$ cat src/rtl/multi_channel_sample_mixer.sv
// Sample-rate mixer: on each tick, sums attenuated channel samples one channel per cycle,
// saturates the sum to the sample width and writes it to a downstream FIFO.
module multi_channel_sample_mixer #(
    parameter int NUM_CHANNELS = 4,
    parameter int SAMPLE_WIDTH = 20,
    parameter int SYS_CLK_FREQ = 50_000_000,
    parameter int SAMPLE_RATE  = 48_000
) (
    input  logic                                 system_clock,
    input  logic                                 system_reset,
    input  logic                                 enable,
    input  logic [NUM_CHANNELS*SAMPLE_WIDTH-1:0] ch_data,
    input  logic [NUM_CHANNELS-1:0]              ch_valid,
    output logic [NUM_CHANNELS-1:0]              ch_ready,
    input  logic [NUM_CHANNELS*4-1:0]            ch_volume,
    output logic [SAMPLE_WIDTH-1:0]              fifo_din,
    output logic                                 fifo_wr_en,
    input  logic                                 fifo_full,
    output logic                                 clip_pulse,
    output logic [15:0]                          underrun_count,
    output logic [15:0]                          overrun_count
);

    localparam int PERIOD = SYS_CLK_FREQ / SAMPLE_RATE;
    localparam int CntW   = (PERIOD > 1) ? $clog2(PERIOD) : 1;
    localparam int IdxW   = (NUM_CHANNELS > 1) ? $clog2(NUM_CHANNELS) : 1;
    localparam int AccW   = SAMPLE_WIDTH + 3;

    localparam logic [CntW-1:0] LastCnt = CntW'(PERIOD - 1);
    localparam logic [IdxW-1:0] LastIdx = IdxW'(NUM_CHANNELS - 1);
    localparam logic signed [AccW-1:0] MaxAcc = {4'b0000, {(SAMPLE_WIDTH-1){1'b1}}};
    localparam logic signed [AccW-1:0] MinAcc = {4'b1111, {(SAMPLE_WIDTH-1){1'b0}}};

    typedef enum logic [1:0] {StIdle, StAccum, StSat, StWrite} state_e;

    state_e state_q, state_d;

    logic [CntW-1:0]         cnt_q, cnt_d;
    logic [IdxW-1:0]         idx_q, idx_d;
    logic signed [AccW-1:0]  acc_q, acc_d;
    logic [SAMPLE_WIDTH-1:0] dout_q, dout_d;
    logic                    clip_q, clip_d;
    logic [15:0]             underrun_q, underrun_d;
    logic [15:0]             overrun_q, overrun_d;
    logic                    tick;

    logic signed [SAMPLE_WIDTH-1:0] ch_sample [NUM_CHANNELS];
    logic [3:0]                     ch_vol    [NUM_CHANNELS];

    for (genvar i = 0; i < NUM_CHANNELS; i++) begin : g_unpack
        assign ch_sample[i] = ch_data[i*SAMPLE_WIDTH +: SAMPLE_WIDTH];
        assign ch_vol[i]    = ch_volume[i*4 +: 4];
    end

    logic signed [SAMPLE_WIDTH-1:0] cur_shifted;
    logic signed [SAMPLE_WIDTH-1:0] cur_term;
    logic signed [AccW-1:0]         cur_ext;
    logic [SAMPLE_WIDTH-1:0]        clamped;
    logic                           sat_hit;

    // Volume 15 is a hard mute; a plain shift would leave -1 for negative samples.
    always_comb begin
        cur_shifted = ch_sample[idx_q] >>> ch_vol[idx_q];
        cur_term    = (ch_vol[idx_q] == 4'hF) ? '0 : cur_shifted;
        cur_ext     = {{3{cur_term[SAMPLE_WIDTH-1]}}, cur_term};
    end

    always_comb begin
        clamped = acc_q[SAMPLE_WIDTH-1:0];
        sat_hit = 1'b0;
        if (acc_q > MaxAcc) begin
            clamped = {1'b0, {(SAMPLE_WIDTH-1){1'b1}}};
            sat_hit = 1'b1;
        end else if (acc_q < MinAcc) begin
            clamped = {1'b1, {(SAMPLE_WIDTH-1){1'b0}}};
            sat_hit = 1'b1;
        end
    end

    always_comb begin
        tick = enable && (cnt_q == LastCnt);
        if (!enable || tick) begin
            cnt_d = '0;
        end else begin
            cnt_d = cnt_q + 1'b1;
        end
    end

    // FSM state register
    always_ff @(posedge system_clock or posedge system_reset) begin
        if (system_reset) begin
            state_q <= StIdle;
        end else begin
            state_q <= state_d;
        end
    end

    // FSM next state
    always_comb begin
        state_d = state_q;
        unique case (state_q)
            StIdle:  if (tick) state_d = StAccum;
            StAccum: if (idx_q == LastIdx) state_d = StSat;
            StSat:   state_d = StWrite;
            StWrite: if (!fifo_full) state_d = StIdle;
            default: state_d = StIdle;
        endcase
    end

    // FSM outputs
    always_comb begin
        ch_ready   = '0;
        fifo_wr_en = 1'b0;
        if (state_q == StAccum) begin
            ch_ready = NUM_CHANNELS'(1) << idx_q;
        end
        if (state_q == StWrite) begin
            fifo_wr_en = !fifo_full;
        end
    end

    always_comb begin
        idx_d      = idx_q;
        acc_d      = acc_q;
        dout_d     = dout_q;
        clip_d     = 1'b0;
        underrun_d = underrun_q;
        overrun_d  = overrun_q;
        unique case (state_q)
            StIdle: begin
                if (tick) begin
                    acc_d = '0;
                    idx_d = '0;
                end
            end
            StAccum: begin
                if (ch_valid[idx_q]) begin
                    acc_d = acc_q + cur_ext;
                end else if (underrun_q != 16'hFFFF) begin
                    underrun_d = underrun_q + 16'd1;
                end
                idx_d = (idx_q == LastIdx) ? '0 : idx_q + 1'b1;
            end
            StSat: begin
                dout_d = clamped;
                clip_d = sat_hit;
            end
            default: ;
        endcase
        if (tick && (state_q != StIdle) && (overrun_q != 16'hFFFF)) begin
            overrun_d = overrun_q + 16'd1;
        end
    end

    always_ff @(posedge system_clock or posedge system_reset) begin
        if (system_reset) begin
            cnt_q      <= '0;
            idx_q      <= '0;
            acc_q      <= '0;
            dout_q     <= '0;
            clip_q     <= 1'b0;
            underrun_q <= '0;
            overrun_q  <= '0;
        end else begin
            cnt_q      <= cnt_d;
            idx_q      <= idx_d;
            acc_q      <= acc_d;
            dout_q     <= dout_d;
            clip_q     <= clip_d;
            underrun_q <= underrun_d;
            overrun_q  <= overrun_d;
        end
    end

    assign fifo_din       = dout_q;
    assign clip_pulse     = clip_q;
    assign underrun_count = underrun_q;
    assign overrun_count  = overrun_q;

endmodule

$ cat config.mk
export PLATFORM = asap7
export DESIGN_NAME = multi_channel_sample_mixer
export DESIGN_NICKNAME = d
export VERILOG_FILES = /design/src/rtl/multi_channel_sample_mixer.sv
export SDC_FILE = /design/constraint.sdc
export NUM_CORES = 1
export LEC_CHECK = 0
export ABC_AREA = 1
export BUFFER_PORTS_ARGS = -buffer_cell BUFx4_ASAP7_75t_R
export CAP_MARGIN = 20
export CORE_MARGIN = 1.5
export CORE_UTILIZATION = 55
export CORNER = BC
export CTS_CLUSTER_SIZE = 30
export DETAILED_ROUTE_END_ITERATION = 10
export PLACE_DENSITY = 0.79
export SETUP_SLACK_MARGIN = 20.0
export SKIP_LAST_GASP = 1
export SLEW_MARGIN = 40
export SYNTH_ARGS = -nofsm -noshare
export SYNTH_HDL_FRONTEND = slang
export SYNTH_SLANG_ARGS = --single-unit
$ cat constraint.sdc
# times in ps, capacitances in fF
create_clock -name system_clock -period 456 [get_ports system_clock]
set_input_delay 22.8 -clock system_clock [delete_from_list [all_inputs] [get_ports system_clock]]
set_output_delay 22.8 -clock system_clock [all_outputs]
set_load 2 [all_outputs]
==> results of run 1 <==
==> power by group through the flow <==
stage | logic [mW] | clock network [mW] | registers (mW)
6_report | 0.213 | 0.192 | 0.183
5_1_grt | 0.222 | 0.204 | 0.183
4_1_cts | 0.211 | 0.195 | 0.183
3_5_place_dp | 0.211 | 0 | 0.189
3_3_place_gp | 0.209 | 0 | 0.189
2_1_floorplan | 0.164 | 0 | 0.190
==> state kept, by name (all words and copies together), names as in the netlist <==
name / cells
cnt_q: 11
acc_q: 23
state_q: 2
underrun_count: 16
clip_pulse: 1
overrun_count: 16
fifo_din: 20
idx_q: 2
==> cells in the final DEF (no fill, tap or decap), types with 11 or more instances in the layout <==
| master | instances |
|---|---|
| BUFx3_ASAP7_75t_R | 16 |
| XOR2x2_ASAP7_75t_R | 46 |
| NAND2x1_ASAP7_75t_R | 134 |
| AND2x2_ASAP7_75t_R | 42 |
| NOR2x1_ASAP7_75t_R | 154 |
| AOI21x1_ASAP7_75t_R | 121 |
| AND3x1_ASAP7_75t_R | 25 |
| TIEHIx1_ASAP7_75t_R | 91 |
| NOR2x2_ASAP7_75t_R | 11 |
| DFFASRHQNx1_ASAP7_75t_R | 91 |
| AO21x1_ASAP7_75t_R | 53 |
| BUFx4_ASAP7_75t_R | 170 |
| INVx1_ASAP7_75t_R | 172 |
| OAI21x1_ASAP7_75t_R | 151 |
| AO22x1_ASAP7_75t_R | 22 |
==> worst min-delay path by stage <==
stage          slack (ps)  cells past startpoint                  to          startpoint
6_report                2                      3          state_q[1]           fifo_full
5_1_grt               0.2                      3          state_q[1]           fifo_full
3_5_place_dp           37                      1  underrun_count[15]  underrun_count[15]
2_1_floorplan          22                      1            cnt_q[6]              enable
4_1_cts                 2                      3          state_q[1]           fifo_full
3_3_place_gp           37                      1  underrun_count[15]  underrun_count[15]
==> cell type report <==
type | count | area [sq um] | area share (%)
multi-input combinational | 836 | 89.5 | 55.3
timing repair buffer | 191 | 20.2 | 12.5
inverter | 182 | 8.19 | 5.06
clock buffer | 10 | 1.15 | 0.711
tap | 116 | 3.38 | 2.09
sequential | 91 | 34.5 | 21.3
tie | 91 | 3.98 | 2.46
clock inverter | 6 | 1.04 | 0.639
==> routing by layer <==
| layer | part of all wire (%) | up-vias | wire (microns) |
|---|---|---|---|
| M1 | - | 4148 | - |
| M2 | 39 | 5581 | 1120 |
| M3 | 47 | 584 | 1330 |
| M4 | 11 | 96 | 321 |
| M5 | 2.6 | 2 | 74 |
| M6 | 0 | 0 | 0 |
| M7 | 0 | - | 0 |
==> cell families (layout without fill, tap and decap cells) <==
| group | Yosys count | in the layout |
|---|---|---|
| buf+inv | 230 | 389 |
| xor+xnor | 46 | 46 |
| other cells | 1 | 91 |
| flops | 91 | 91 |
| compound gates | 381 | 381 |
| simple gates | 408 | 408 |
| fa+ha+maj | 1 | 1 |
==> critical path, cell delays in order, from the launching register on <==
cell and delay [ps]:
DFFASRHQNx1_ASAP7_75t_R 53, BUFx3_ASAP7_75t_R 19, INVx4_ASAP7_75t_R 12, BUFx24_ASAP7_75t_R 25
NOR2x1_ASAP7_75t_R 16, NOR2x1_ASAP7_75t_R 16, NOR2x1_ASAP7_75t_R 17, NOR2x1_ASAP7_75t_R 18
OAI21x1_ASAP7_75t_R 16, AOI21x1_ASAP7_75t_R 15, OAI21x1_ASAP7_75t_R 13, AOI21x1_ASAP7_75t_R 14
NAND2x2_ASAP7_75t_R 18, FAx1_ASAP7_75t_R 24, NAND3x1_ASAP7_75t_R 21, AOI21x1_ASAP7_75t_R 19
NAND2x2_ASAP7_75t_R 18, AND2x4_ASAP7_75t_R 16, OAI21x1_ASAP7_75t_R 9, AO21x1_ASAP7_75t_R 19
OAI21x1_ASAP7_75t_R 9
==> through the flow <==
| step | instance area (sq um) | instances |
|---|---|---|
| after floorplan | 143 | 1248 |
| after global placement | 159 | 1501 |
| after detailed placement | 159 | 1501 |
| after CTS | 161 | 1519 |
| after global routing | 162 | 1523 |
| final | 162 | 1523 |
==> Yosys cell counts, drive strengths merged <==
cell type and number:
AND4 3, FA 1, OA21 10, OR4 4, OR5 3, AND5 6
INV 182, NOR2 165, DFFASRHQN 91, AOI221 1, AO22 23, AOI22 3
OAI21 151, NAND2 144, AOI211 4, AOI21 121, XOR2 46, AO32 7
AND3 25, OR2 6, TIEHI 1, BUF 48, AO21 53, OR3 1
NAND3 5, NOR3 2, AND2 44, OAI22 8
==> timing repair <==
| action | 4_1_cts | 5_1_grt |
|---|---|---|
| resized for setup | 0 | 2 |
| endpoints found under the hold margin | 2 | 31 |
| endpoints found under the setup margin | 0 | 13 |
| hold buffers | 2 | 1 |
| setup buffers | 0 | 2 |
==> metrics list, run 1 <==
- Run status: completed
- Root Buffer Master: BUFx4_ASAP7_75t_R
- Post-route clock period utilization: slightly above 90%
* Post-route DRC: 0
* Worst R2R Path Depth: 20
* Inserted Clock Buffers: 9
* Power density normalized to cell area: around 3600 mW/mm^2
* Final Core Density: 65.1%
- The count of nets left with antenna violations once routing finished came out at 0.
* I/O Pins: 162
* Pin count of the biggest net entering global routing: 70
- The worst pin sits at a relative slew slack of 56.1%.
- The netlist uses 41 different library cells.
- STA classifies the critical path startpoint as a register.
- At the end of routability-driven placement, the weighted congestion stood at 0.587.
- Number of H-tree levels: 3
- Per report_power, the combinational group accounts for 36.2% of the total.
- Die height: 18.9 microns
- Switching portion of total power: 42.2%
- For this design the static power due to leakage is 98.5 nW.
- Global routing M4 resource utilization: 3.54%
* Worst hold slack: 1.83 ps
- Crit path required time: 493 ps
- Synthesized instance count: 1158
* Highest-utilization routing layer at the global route stage: M2
- For this run, the top clock speed supported by timing is 2350 MHz.
- Critical path fanouts, max: 37
* Diodes inserted: 0
- Number of failing setup endpoints in the final timing report: 0
- After detailed routing, the number of vias per cell comes to 6.84.
* Internal power summed over all cells: 0.340 mW
- The biggest area contributor in the post-synthesis netlist is DFFASRHQNx1_ASAP7_75t_R.
* Final Power: 0.588 mW
- Worst ir drop on vdd: 2.10 mV
- The count of buffers added on input and output ports is approximately 160.
- Prior to clock tree synthesis, the placed netlist has a worst setup slack of approximately 31 ps.
* Global-route wire length before repair: 4670 microns
- After Yosys synthesis, and, or, nand and nor cells account for 27.5% of the synthesized area.
- Summed over its instances, the top area cell type makes up 24.8% of the synthesized netlist area.
- For this run, global-route usage on M3 was measured as 18.2%.
- Syn Area/Cell: ~0.12 sq um
* Critical register-to-register path endpoint: acc_q[16]
* Starting density of the core: 55.9%
- The filler cells instantiated in the layout total 1382.
* Post-layout minimum cycle time: roughly 430 ps
* Worst r2r src: idx_q[0]
* CTS tree: done
* Post-synthesis sequential element count: 91
- Proportion of power drawn by the clock network: 32.7%
- Across all register-to-register paths, the minimum setup slack is 30 ps.
- M2 global-route usage: 23.6%
* Num rows: between 50 and 60
- Number of iterations in the first detailed-routing pass: 3
- The number of pins with negative max-slew slack in the final report was 0.
- For this run, the number of Yosys warnings is 1.
* Post-route setup slack: between 30 and 40 ps
- Relative to the synthesized area, the layout overhead comes to 16.6%.
- After Yosys synthesis, full adders, half adders and majority gates account for less than 1% of the synthesized area.
- Clock transition at the registers of the reported paths: 28 ps
* Maximum number of buffers from clock root to sink: 2
- Post-synth design cell area: 139 sq um
- The die is 18.9 microns wide.
* Vias in the first global route: 9687
* HPWL reported at the end of detailed placement: 2410 microns
- Die Footprint: 357 sq um
- The synthesized netlist devotes 5.31% of its cell area to XOR and XNOR gates.
- Combinational family with the most area after synthesis: compound AO/OA/AOI/OAI gates
- Setup repair after global routing left no endpoint under its margin.
- Hold violation total from the final report: 0
- By startpoint and endpoint, the worst setup path is classified as reg2reg.
* Sequential power share: 31.1%
- After global routing the overflow that remains totals 0.
* Post-layout nets: between 1500 and 2000
* Routed wire length: 2850 microns
* Clock latency on the worst-skew pair: about 53 ps
* Min-Delay Path Class: in2reg
- Setup total negative slack on the finished layout was measured at 0 ps.
- Actual transition at the worst max-transition pin: 140 ps
- The worst setup path is captured at a register.
* Compound-cell area share of the yosys netlist: 31.5%
- Number of vias after detailed routing: 10411
- On the final layout, the worst clock skew is approximately 7 ps.
- Starting DRT DRC Count: 187
- CP Capture Point: acc_q[16]
- After detailed routing, the average wire length per cell comes to between 1.5 and 2 microns.
* Global-route total usage across every layer: 9.61%
- STA puts the critical path data arrival time at between 400 and 500 ps.
- In the post-synthesis netlist, the biggest area contributors are DFFASRHQNx1_ASAP7_75t_R 25%, OAI21x1_ASAP7_75t_R 13%, AOI21x1_ASAP7_75t_R 10%, NOR2x1_ASAP7_75t_R 9.7%, NAND2x1_ASAP7_75t_R 8.4%.
- In this run the power spent charging and discharging nets is 0.248 mW.
* Floorplan Core Area: about 250 sq um
* Clock sink count: 91
* Timing startpoint of the critical path: idx_q[0]
* Fraction of layout instances using a drive strength above 1: 24.7%
* Sequential fraction of the synthesis area: 24.8%
- Max-cap violations in this run came to 0.
Note: power is estimated with default switching activity, not from simulation.
==> run 2, diff against run 1 <==
Settings changed: ABC_AREA 1 to default, CORE_UTILIZATION 55 to 25, PLACE_DENSITY 0.79 to default.
==> run 2 against run 1 <==
  * Critical path type unchanged
  * Critical endpoint is now acc_q[14]
  * Non-clock buffer count rose by 103
  * Synthesized cell count fell by 8.0%
  * Hold slack improved by 4.0 ps
==> metrics list, run 2 <==
* Switch Pwr: 0.273 mW
* Final Power: around 0.74 mW
* Routed wire length: 3970 microns
- The routed layout has about 12000 vias.
- By instance count, the cell type seen most on the critical path is BUFx6f_ASAP7_75t_R.
- Type of destination of the critical path: register
- Post-Route Setup TNS: 0 ps
* Post-route clock period utilization: between 90 and 100%
- Sequential power share: between 20% and 30%
- Biggest register: acc_q
- Synth unique cells: 48
- Share of synthesized registers carrying an async set or reset: 100%
* Sequential fraction of the synthesis area: 25.2%
* Clock latency on the worst-skew pair: 44 ps
* Top delay family on crit path: compound AO/OA/AOI/OAI gates
* CTS tree: done
- STA classifies the critical path startpoint as a register.
- Switching portion of total power: 36.7%
* Final max-slew violation count: 0
- The die covers 697 sq um.
- Final design instance area without fill: 176 sq um
- Highest-count cells in the layout ignoring fill and taps: 162 x BUFx4_ASAP7_75t_R, 119 x INVx1_ASAP7_75t_R, 92 x BUFx3_ASAP7_75t_R, 91 x DFFASRHQNx1_ASAP7_75t_R, 91 x TIEHIx1_ASAP7_75t_R
- For this run, the total global-route usage over all layers was measured as 6.64%.
* I/O Pins: roughly 160
* Slowest Stage Delay on Critical Path: 51 ps
* Routed len/inst: around 2.5 microns
* Unrepaired setup endpoints after global routing: true
- # port buffers: 161
* Data arrival time of the critical path: 474 ps
* Layout Cells excl Fill: 1584
* Number of failing setup endpoints in the final timing report: 0
* Vias in the first global route: between 10000 and 15000
* Global-route wire length before repair: 5960 microns
* Startpoint-to-endpoint class of the critical path: reg2reg
- Proportion of power drawn by the clock network: 30.3%
* Number of H-tree levels: 3
* Area leader, netlist: DFFASRHQNx1_ASAP7_75t_R
- The worst pin sits at a relative slew slack of 58.3%.
- Number of nets with antenna violations after routing: 0
- The tree is rooted in a BUFx8_ASAP7_75t_R.
- At the pin with the least slew margin, the transition time is 133 ps.
- Entering global routing, the biggest net connects 38 pins.
- Area grow syn2layout: 28.2%
* Critical path fanouts, max: 16
* Worst r2r src: idx_q[1]
- Power density normalized to cell area: 4240 mW/mm^2
* HPWL reported at the end of detailed placement: 3210 microns
* Worst hold slack: 5.85 ps
- The share of total power dissipated in combinational logic is between 40% and 50%.
* Min-Delay Path Class: in2reg
- The library cell used most frequently in the layout, excluding fill and tap cells, is BUFx4_ASAP7_75t_R.
- Post-synthesis sequential element count: 91
- Synthesized instance count: 1065
- Placer congestion estimate: 0.575
* Fmax: 2250 MHz
* Hold Crit Start: enable
* Starting density of the core: 25.2%
* Post-layout minimum cycle time: ~440 ps
- Number of iterations in the first detailed-routing pass: 4
* Post-synth design cell area: 137 sq um
- Final Core Density: 32.3%
- In this run the horizontal extent of the chip is 26.4 microns.
- By instance count, the leading cell after synthesis is INVx1_ASAP7_75t_R.
- The floorplan step defined a core boundary enclosing 543 sq um.
- Post-route setup slack: approximately 12 ps
- Number of logic stages on the critical path including buffering: 18
- In this run the static leakage power is 113 nW.
- Crit path required time: 486 ps
* Flip-flop count of the largest register after layout: 23
- Post-route DRC: 0
* Worst R2R Path Depth: 18
- The critical path contains buffers and inverters numbering 4 combined.
- Hold violation total from the final report: 0
- Worst ir drop on vdd: 2.07 mV
- Cells with a size suffix above 1 make up 45.6% of the layout.
- Post-synth top area share: 25.2%
- Number of maximum-capacitance violations: 0
- For this design, the slowest cell found on the critical path is DFFASRHQNx1_ASAP7_75t_R.
- Diodes inserted: 0
* Inserted Clock Buffers: 9
- Num rows: 86
- Detail-routed via count per cell: 7.58
- On the final layout, the worst clock skew is 3.12 ps.
- Starting DRT DRC Count: 239
- Clock sink count: 91
* Internal power summed over all cells: 0.471 mW
- Dpl ws: -0.928 ps
- Synth area leaders: DFFASRHQNx1_ASAP7_75t_R 25%, AO211x2_ASAP7_75t_R 5.5%, NAND2x1_ASAP7_75t_R 5.1%, XNOR2x2_ASAP7_75t_R 4.7%, OA211x2_ASAP7_75t_R 4.2%
- Run status: completed
* Syn Area/Cell: roughly 0.13 sq um
- Counting along the longest clock path gives a buffer depth of 2.
- After global routing the overflow that remains totals 0.
* Yosys warns: 1
- Among all flip-flop cells after synthesis, the most frequent one is DFFASRHQNx1_ASAP7_75t_R.
- Number of placed instances with taps included: 1503
- Crit path cell chain: BUFx6f -> BUFx12f -> NAND2x1 -> OA211x2 -> OR4x1 -> AO33x2 -> OR2x2 -> AO221x1 -> FAx1 -> INVx1 -> MAJx2 -> AO211x2 -> AOI221x1 -> AOI211x1 -> BUFx6f -> XNOR2x2 -> AO21x1 -> OA21x2
* Clock transition at the registers of the reported paths: 15 ps
- The worst hold path was traced through 3 stages.
- Timing startpoint of the critical path: idx_q[1]
* Post-layout nets: 1513
- Sorting the synthesized cells by how often they occur yields 121 x INVx1_ASAP7_75t_R, 91 x DFFASRHQNx1_ASAP7_75t_R, 80 x NAND2x1_ASAP7_75t_R.
- Cell area after placement: 165 sq um
* Die height: 26.4 microns
[run 2: changes by cell type after synthesis, moves of 39 or more]
cell,change
NOR2x1_ASAP7_75t_R,-126
AOI21x1_ASAP7_75t_R,-109
OAI21x1_ASAP7_75t_R,-102
OR3x1_ASAP7_75t_R,+55
NAND2x1_ASAP7_75t_R,-54
INVx1_ASAP7_75t_R,-53
OA211x2_ASAP7_75t_R,+49
XNOR2x2_ASAP7_75t_R,+40
XOR2x2_ASAP7_75t_R,-39
[run 2: metal layers]
metal / GRT usage (%) / wire length, microns
M5: 1.10 / 76
M4: 3.12 / 449
M2: 15.4 / 1590
M6: 0 / 0
M7: 0 / 0
M3: 12.8 / 1850
[run 2: final timing paths]
path	to	slack (ps)
min reg2reg	fifo_din[1]	38
min in group asynchronous	underrun_count[5]	7
min	cnt_q[1]	6
max reg2reg	acc_q[14]	12
max in group asynchronous	idx_q[1]	361
max	acc_q[14]	12
[run 2: logic make-up after synthesis]
| kind of cell | Yosys count | synth area share [%] |
|---|---|---|
| other cells | 1 | 0.0320 |
| xor+xnor | 50 | 5.89 |
| buf+inv | 174 | 7.06 |
| fa+ha+maj | 11 | 1.11 |
| compound gates | 359 | 35.0 |
| flops | 91 | 25.2 |
| simple gates | 379 | 25.7 |
[run 2: area by class of cell]
class / instances / area [sq um]
Multi-Input combinational cell: 799 / 93.7
Tap cell: 172 / 5.02
Timing Repair Buffer: 294 / 30.7
Clock buffer: 10 / 1.75
Inverter: 122 / 5.44
Sequential cell: 91 / 34.5
Fill cell: 2552 / 367
Tie cell: 91 / 3.98
Clock inverter: 5 / 0.467
[run 2: timing repair]
item,in CTS,in global routing
setup buffers,38,20
hold buffers,2,0
pin swaps,30,28
cloned,4,2
hold endpoints to repair,18,0
endpoints found under the setup margin,11,12
resized for setup,18,18
[run 2: worst min-delay path: cells and delay by family]
family	cells	cell delay [ps]
AND/OR/NAND/NOR	1	11
buffers and inverters	2	29
[run 2: power groups by stage]
stage	logic (mW)	clock network, mW	registers, mW
final	0.326	0.225	0.193
after CTS	0.311	0.230	0.193
after global placement	0.295	0	0.199
after floorplan	0.223	0	0.199
after global routing	0.337	0.239	0.193
after detailed placement	0.299	0	0.198
==> run 3, diff against run 2 <==
Clock period 456 ps to 480 ps, I/O delays scaled along.
==> run 3 against run 2 <==
  * Clock-buffer cell count fell by 1
  * Cell area shrank 2.7%
  * Combinational power shrank 11%
  * Largest cell class unchanged
  * Register-to-register slack better by 16 ps
  * Via count down 1.3%
  * Non-clock buffer count down 45
==> metrics list, run 3 (synthesis results as in run 2) <==
- The flow ran to the end, and the final reports show no timing, DRC or antenna violations.
- Clock latency on the worst-skew pair: 46 ps
- Floorplan Core Area: 543 sq um
- VDD sags by at most 1.98 mV.
- Final design instance area without fill: ~170 sq um
- Inserted Clock Buffers: 9
- The internal portion of the total power is 0.430 mW.
* Hold violation total from the final report: 0
- Data arrival time of the critical path: between 400 and 500 ps
- Global-route wire length before repair: 5880 microns
* Post-Route Setup TNS: 0 ps
* Post-route clock period utilization: a little over nine tenths
- I/O Pins: 162
* Starting density of the core: 25.2%
- In this run switching power makes up 38.5% of total power.
* Horizontal extent of the die: 26.4 microns
- The register with the most flip-flops in the final layout is acc_q.
- Clock-pin slew was measured on the worst setup and hold paths at 15 ps.
- The path class of the tightest hold or removal check is in2async.
* Flip-flop count of the largest register after layout: 23
- # port buffers: 161
- Number of nets with antenna violations after routing: 0
- After detailed routing, the number of remaining DRC violations is 0.
- The routed design has about 4000 microns of wire.
- For this block, the initial DRC count from the detailed router was 314.
- The worst setup path is launched from a register.
- Post-layout minimum cycle time: 452 ps
* Dpl ws: 14.8 ps
- The clock drives just over 90 sinks.
- In this run the cell area measured after placement is about 160 sq um.
- Hold is met by 4.86 ps.
- For the pin with the worst max-slew slack, the measured transition is around 160 ps.
- The critical path starts at idx_q[0].
- Fill cells: between 2000 and 2500
* Vias in the first global route: 10317
* Placer congestion estimate: 0.578
- In this run the number of H-tree levels came out at 3.
- Setup Skew: 3.21 ps
* Unrepaired setup endpoints after global routing: true
- Final max-slew violation count: 0
- Cells fill 31.4% of the core in the end.
- After floorplanning, the core was divided into 86 placement rows.
- Critical path fanouts, max: 37
- Total routed wire length on the M2 layer: roughly 1600 microns
- Overall power consumption after layout is estimated at 0.699 mW.
- Diodes inserted: 0
- HPWL reported at the end of detailed placement: 3160 microns
- Post-route setup slack: 28.0 ps
- TritonCTS built the clock tree.
- Root Buffer Master: BUFx8_ASAP7_75t_R
- From bottom edge to top edge, the die measures 26.4 microns.
- In this run the static leakage power is 108 nW.
- The count of cells in the finished layout, fillers not included, comes to roughly 1500.
- Switch Pwr: about 0.27 mW
* Highest-count cells in the layout ignoring fill and taps: 161 x BUFx4_ASAP7_75t_R, 119 x INVx1_ASAP7_75t_R, 91 x DFFASRHQNx1_ASAP7_75t_R, 91 x TIEHIx1_ASAP7_75t_R, 79 x NAND2x1_ASAP7_75t_R
- Detail-routed via count per cell: 7.70
- For this run, the top clock speed supported by timing is 2210 MHz.
* Worst-case headroom to the max-slew limit: around 51%
- After detailed placement, the design holds a cell count of approximately 1500.
- Global-route total usage across every layer: 6.59%
- Startpoint-to-endpoint class of the critical path: reg2reg
- Number of vias after detailed routing: 11858
- Number of iterations in the first detailed-routing pass: 4
* Power density normalized to cell area: approximately 4100 mW/mm^2
- Proportion of power drawn by the clock network: 32.1%
- Dividing the detail-routed wire length by the instance count gives 2.56 microns.
- After detailed routing, no signal wire sits above M5.
- Combinational group share of total power: 41.7%
- Fraction of layout instances using a drive strength above 1: roughly 43%
- Total global routing overflow: 0
- Compared with the post-synthesis result, the final layout area differs by 24.7%.
* Number of failing setup endpoints in the final timing report: 0
* Sum of M4 wire segment lengths after detailed routing: between 400 and 500 microns
* Detailed-routed wire length on M3: 1760 microns
- Worst r2r src: idx_q[0]
- Entering global routing, the biggest net connects 66 pins.
- Type of destination of the critical path: register
- Leaving out fill and tap cells, the most frequent cell in the layout is BUFx4_ASAP7_75t_R.
- Post-layout nets: 1469
* Number of maximum-capacitance violations: 0
- Crit path required time: 521 ps
- The clock passes through at most 2 buffers.
- Die Footprint: 697 sq um
- Sequential cells burn 26.2% of the power.
-- run 3: changes by cell type in the layout (fill, tap and decap cells not counted), moves of 2 or more --
cell | before | now
AND5x1_ASAP7_75t_R | 0 | 2
CKINVDCx6p67_ASAP7_75t_R | 0 | 2
AND3x1_ASAP7_75t_R | 51 | 53
INVx5_ASAP7_75t_R | 3 | 5
INVx2_ASAP7_75t_R | 2 | 0
AND5x2_ASAP7_75t_R | 2 | 0
BUFx6f_ASAP7_75t_R | 25 | 14
BUFx3_ASAP7_75t_R | 92 | 62
AND3x4_ASAP7_75t_R | 2 | 0
BUFx12f_ASAP7_75t_R | 4 | 2
OR3x2_ASAP7_75t_R | 3 | 0
OR3x1_ASAP7_75t_R | 53 | 56
-- run 3: layout make-up --
type	instances	area, sq um	share of cell area [%]
multi-input cells	800	93.3	54.6
flip-flops and latches	91	34.5	20.2
repair buffers	249	25.8	15.1
inverters	122	5.44	3.19
well taps	172	5.02	2.94
tie cells	91	3.98	2.33
clock buffers	9	1.57	0.922
clock inverters	7	1.21	0.709
-- run 3: worst max-delay path: stages, from the launching register on --
cell and delay [ps]:
DFFASRHQNx1_ASAP7_75t_R 51, BUFx6f_ASAP7_75t_R 28, OA211x2_ASAP7_75t_R 41, OR4x1_ASAP7_75t_R 34, AO33x2_ASAP7_75t_R 33, OR3x1_ASAP7_75t_R 24
AO21x2_ASAP7_75t_R 23, FAx1_ASAP7_75t_R 22, INVx1_ASAP7_75t_R 11, MAJx2_ASAP7_75t_R 23, AO211x2_ASAP7_75t_R 19, AOI221x1_ASAP7_75t_R 17
AOI211x1_ASAP7_75t_R 21, BUFx6f_ASAP7_75t_R 18, BUFx6f_ASAP7_75t_R 13, OA21x2_ASAP7_75t_R 18, AND4x1_ASAP7_75t_R 13, OR4x1_ASAP7_75t_R 25
-- run 3: worst paths after layout --
| kind | endpoint | slack (ps) | cells past startpoint |
|---|---|---|---|
| max | acc_q[20] | 28 | 17 |
| min | underrun_count[6] | 5 | 4 |
| max reg2reg | acc_q[20] | 28 | 17 |
| min reg2reg | fifo_din[0] | 38 | 1 |
| max in group asynchronous | underrun_count[8] | 363 | 7 |
| min in group system_clock | cnt_q[1] | 6 | 3 |
-- run 3: power groups by stage --
stage | logic, mW | registers [mW] | clock network [mW]
after global routing | 0.302 | 0.183 | 0.240
after detailed placement | 0.272 | 0.189 | 0
after CTS | 0.274 | 0.184 | 0.230
final | 0.291 | 0.183 | 0.224
after floorplan | 0.212 | 0.189 | 0
after global placement | 0.271 | 0.189 | 0
-- run 3: repair_timing --
action                     in CTS  in global routing
pin swaps                       4                 21
resized for setup               3                 18
hold buffers                    1                  2
gates cloned                    1                  5
hold endpoints to repair        2                 11
setup buffers                   9                 30
setup endpoints to repair       6                  8
-- run 3: metal layers --
layer,vias to the layer above,global-route usage (%)
M7,-,0
M6,0,0
M5,0,1.29
M4,110,3.26
M3,856,11.9
M2,6491,15.8
M1,4401,-
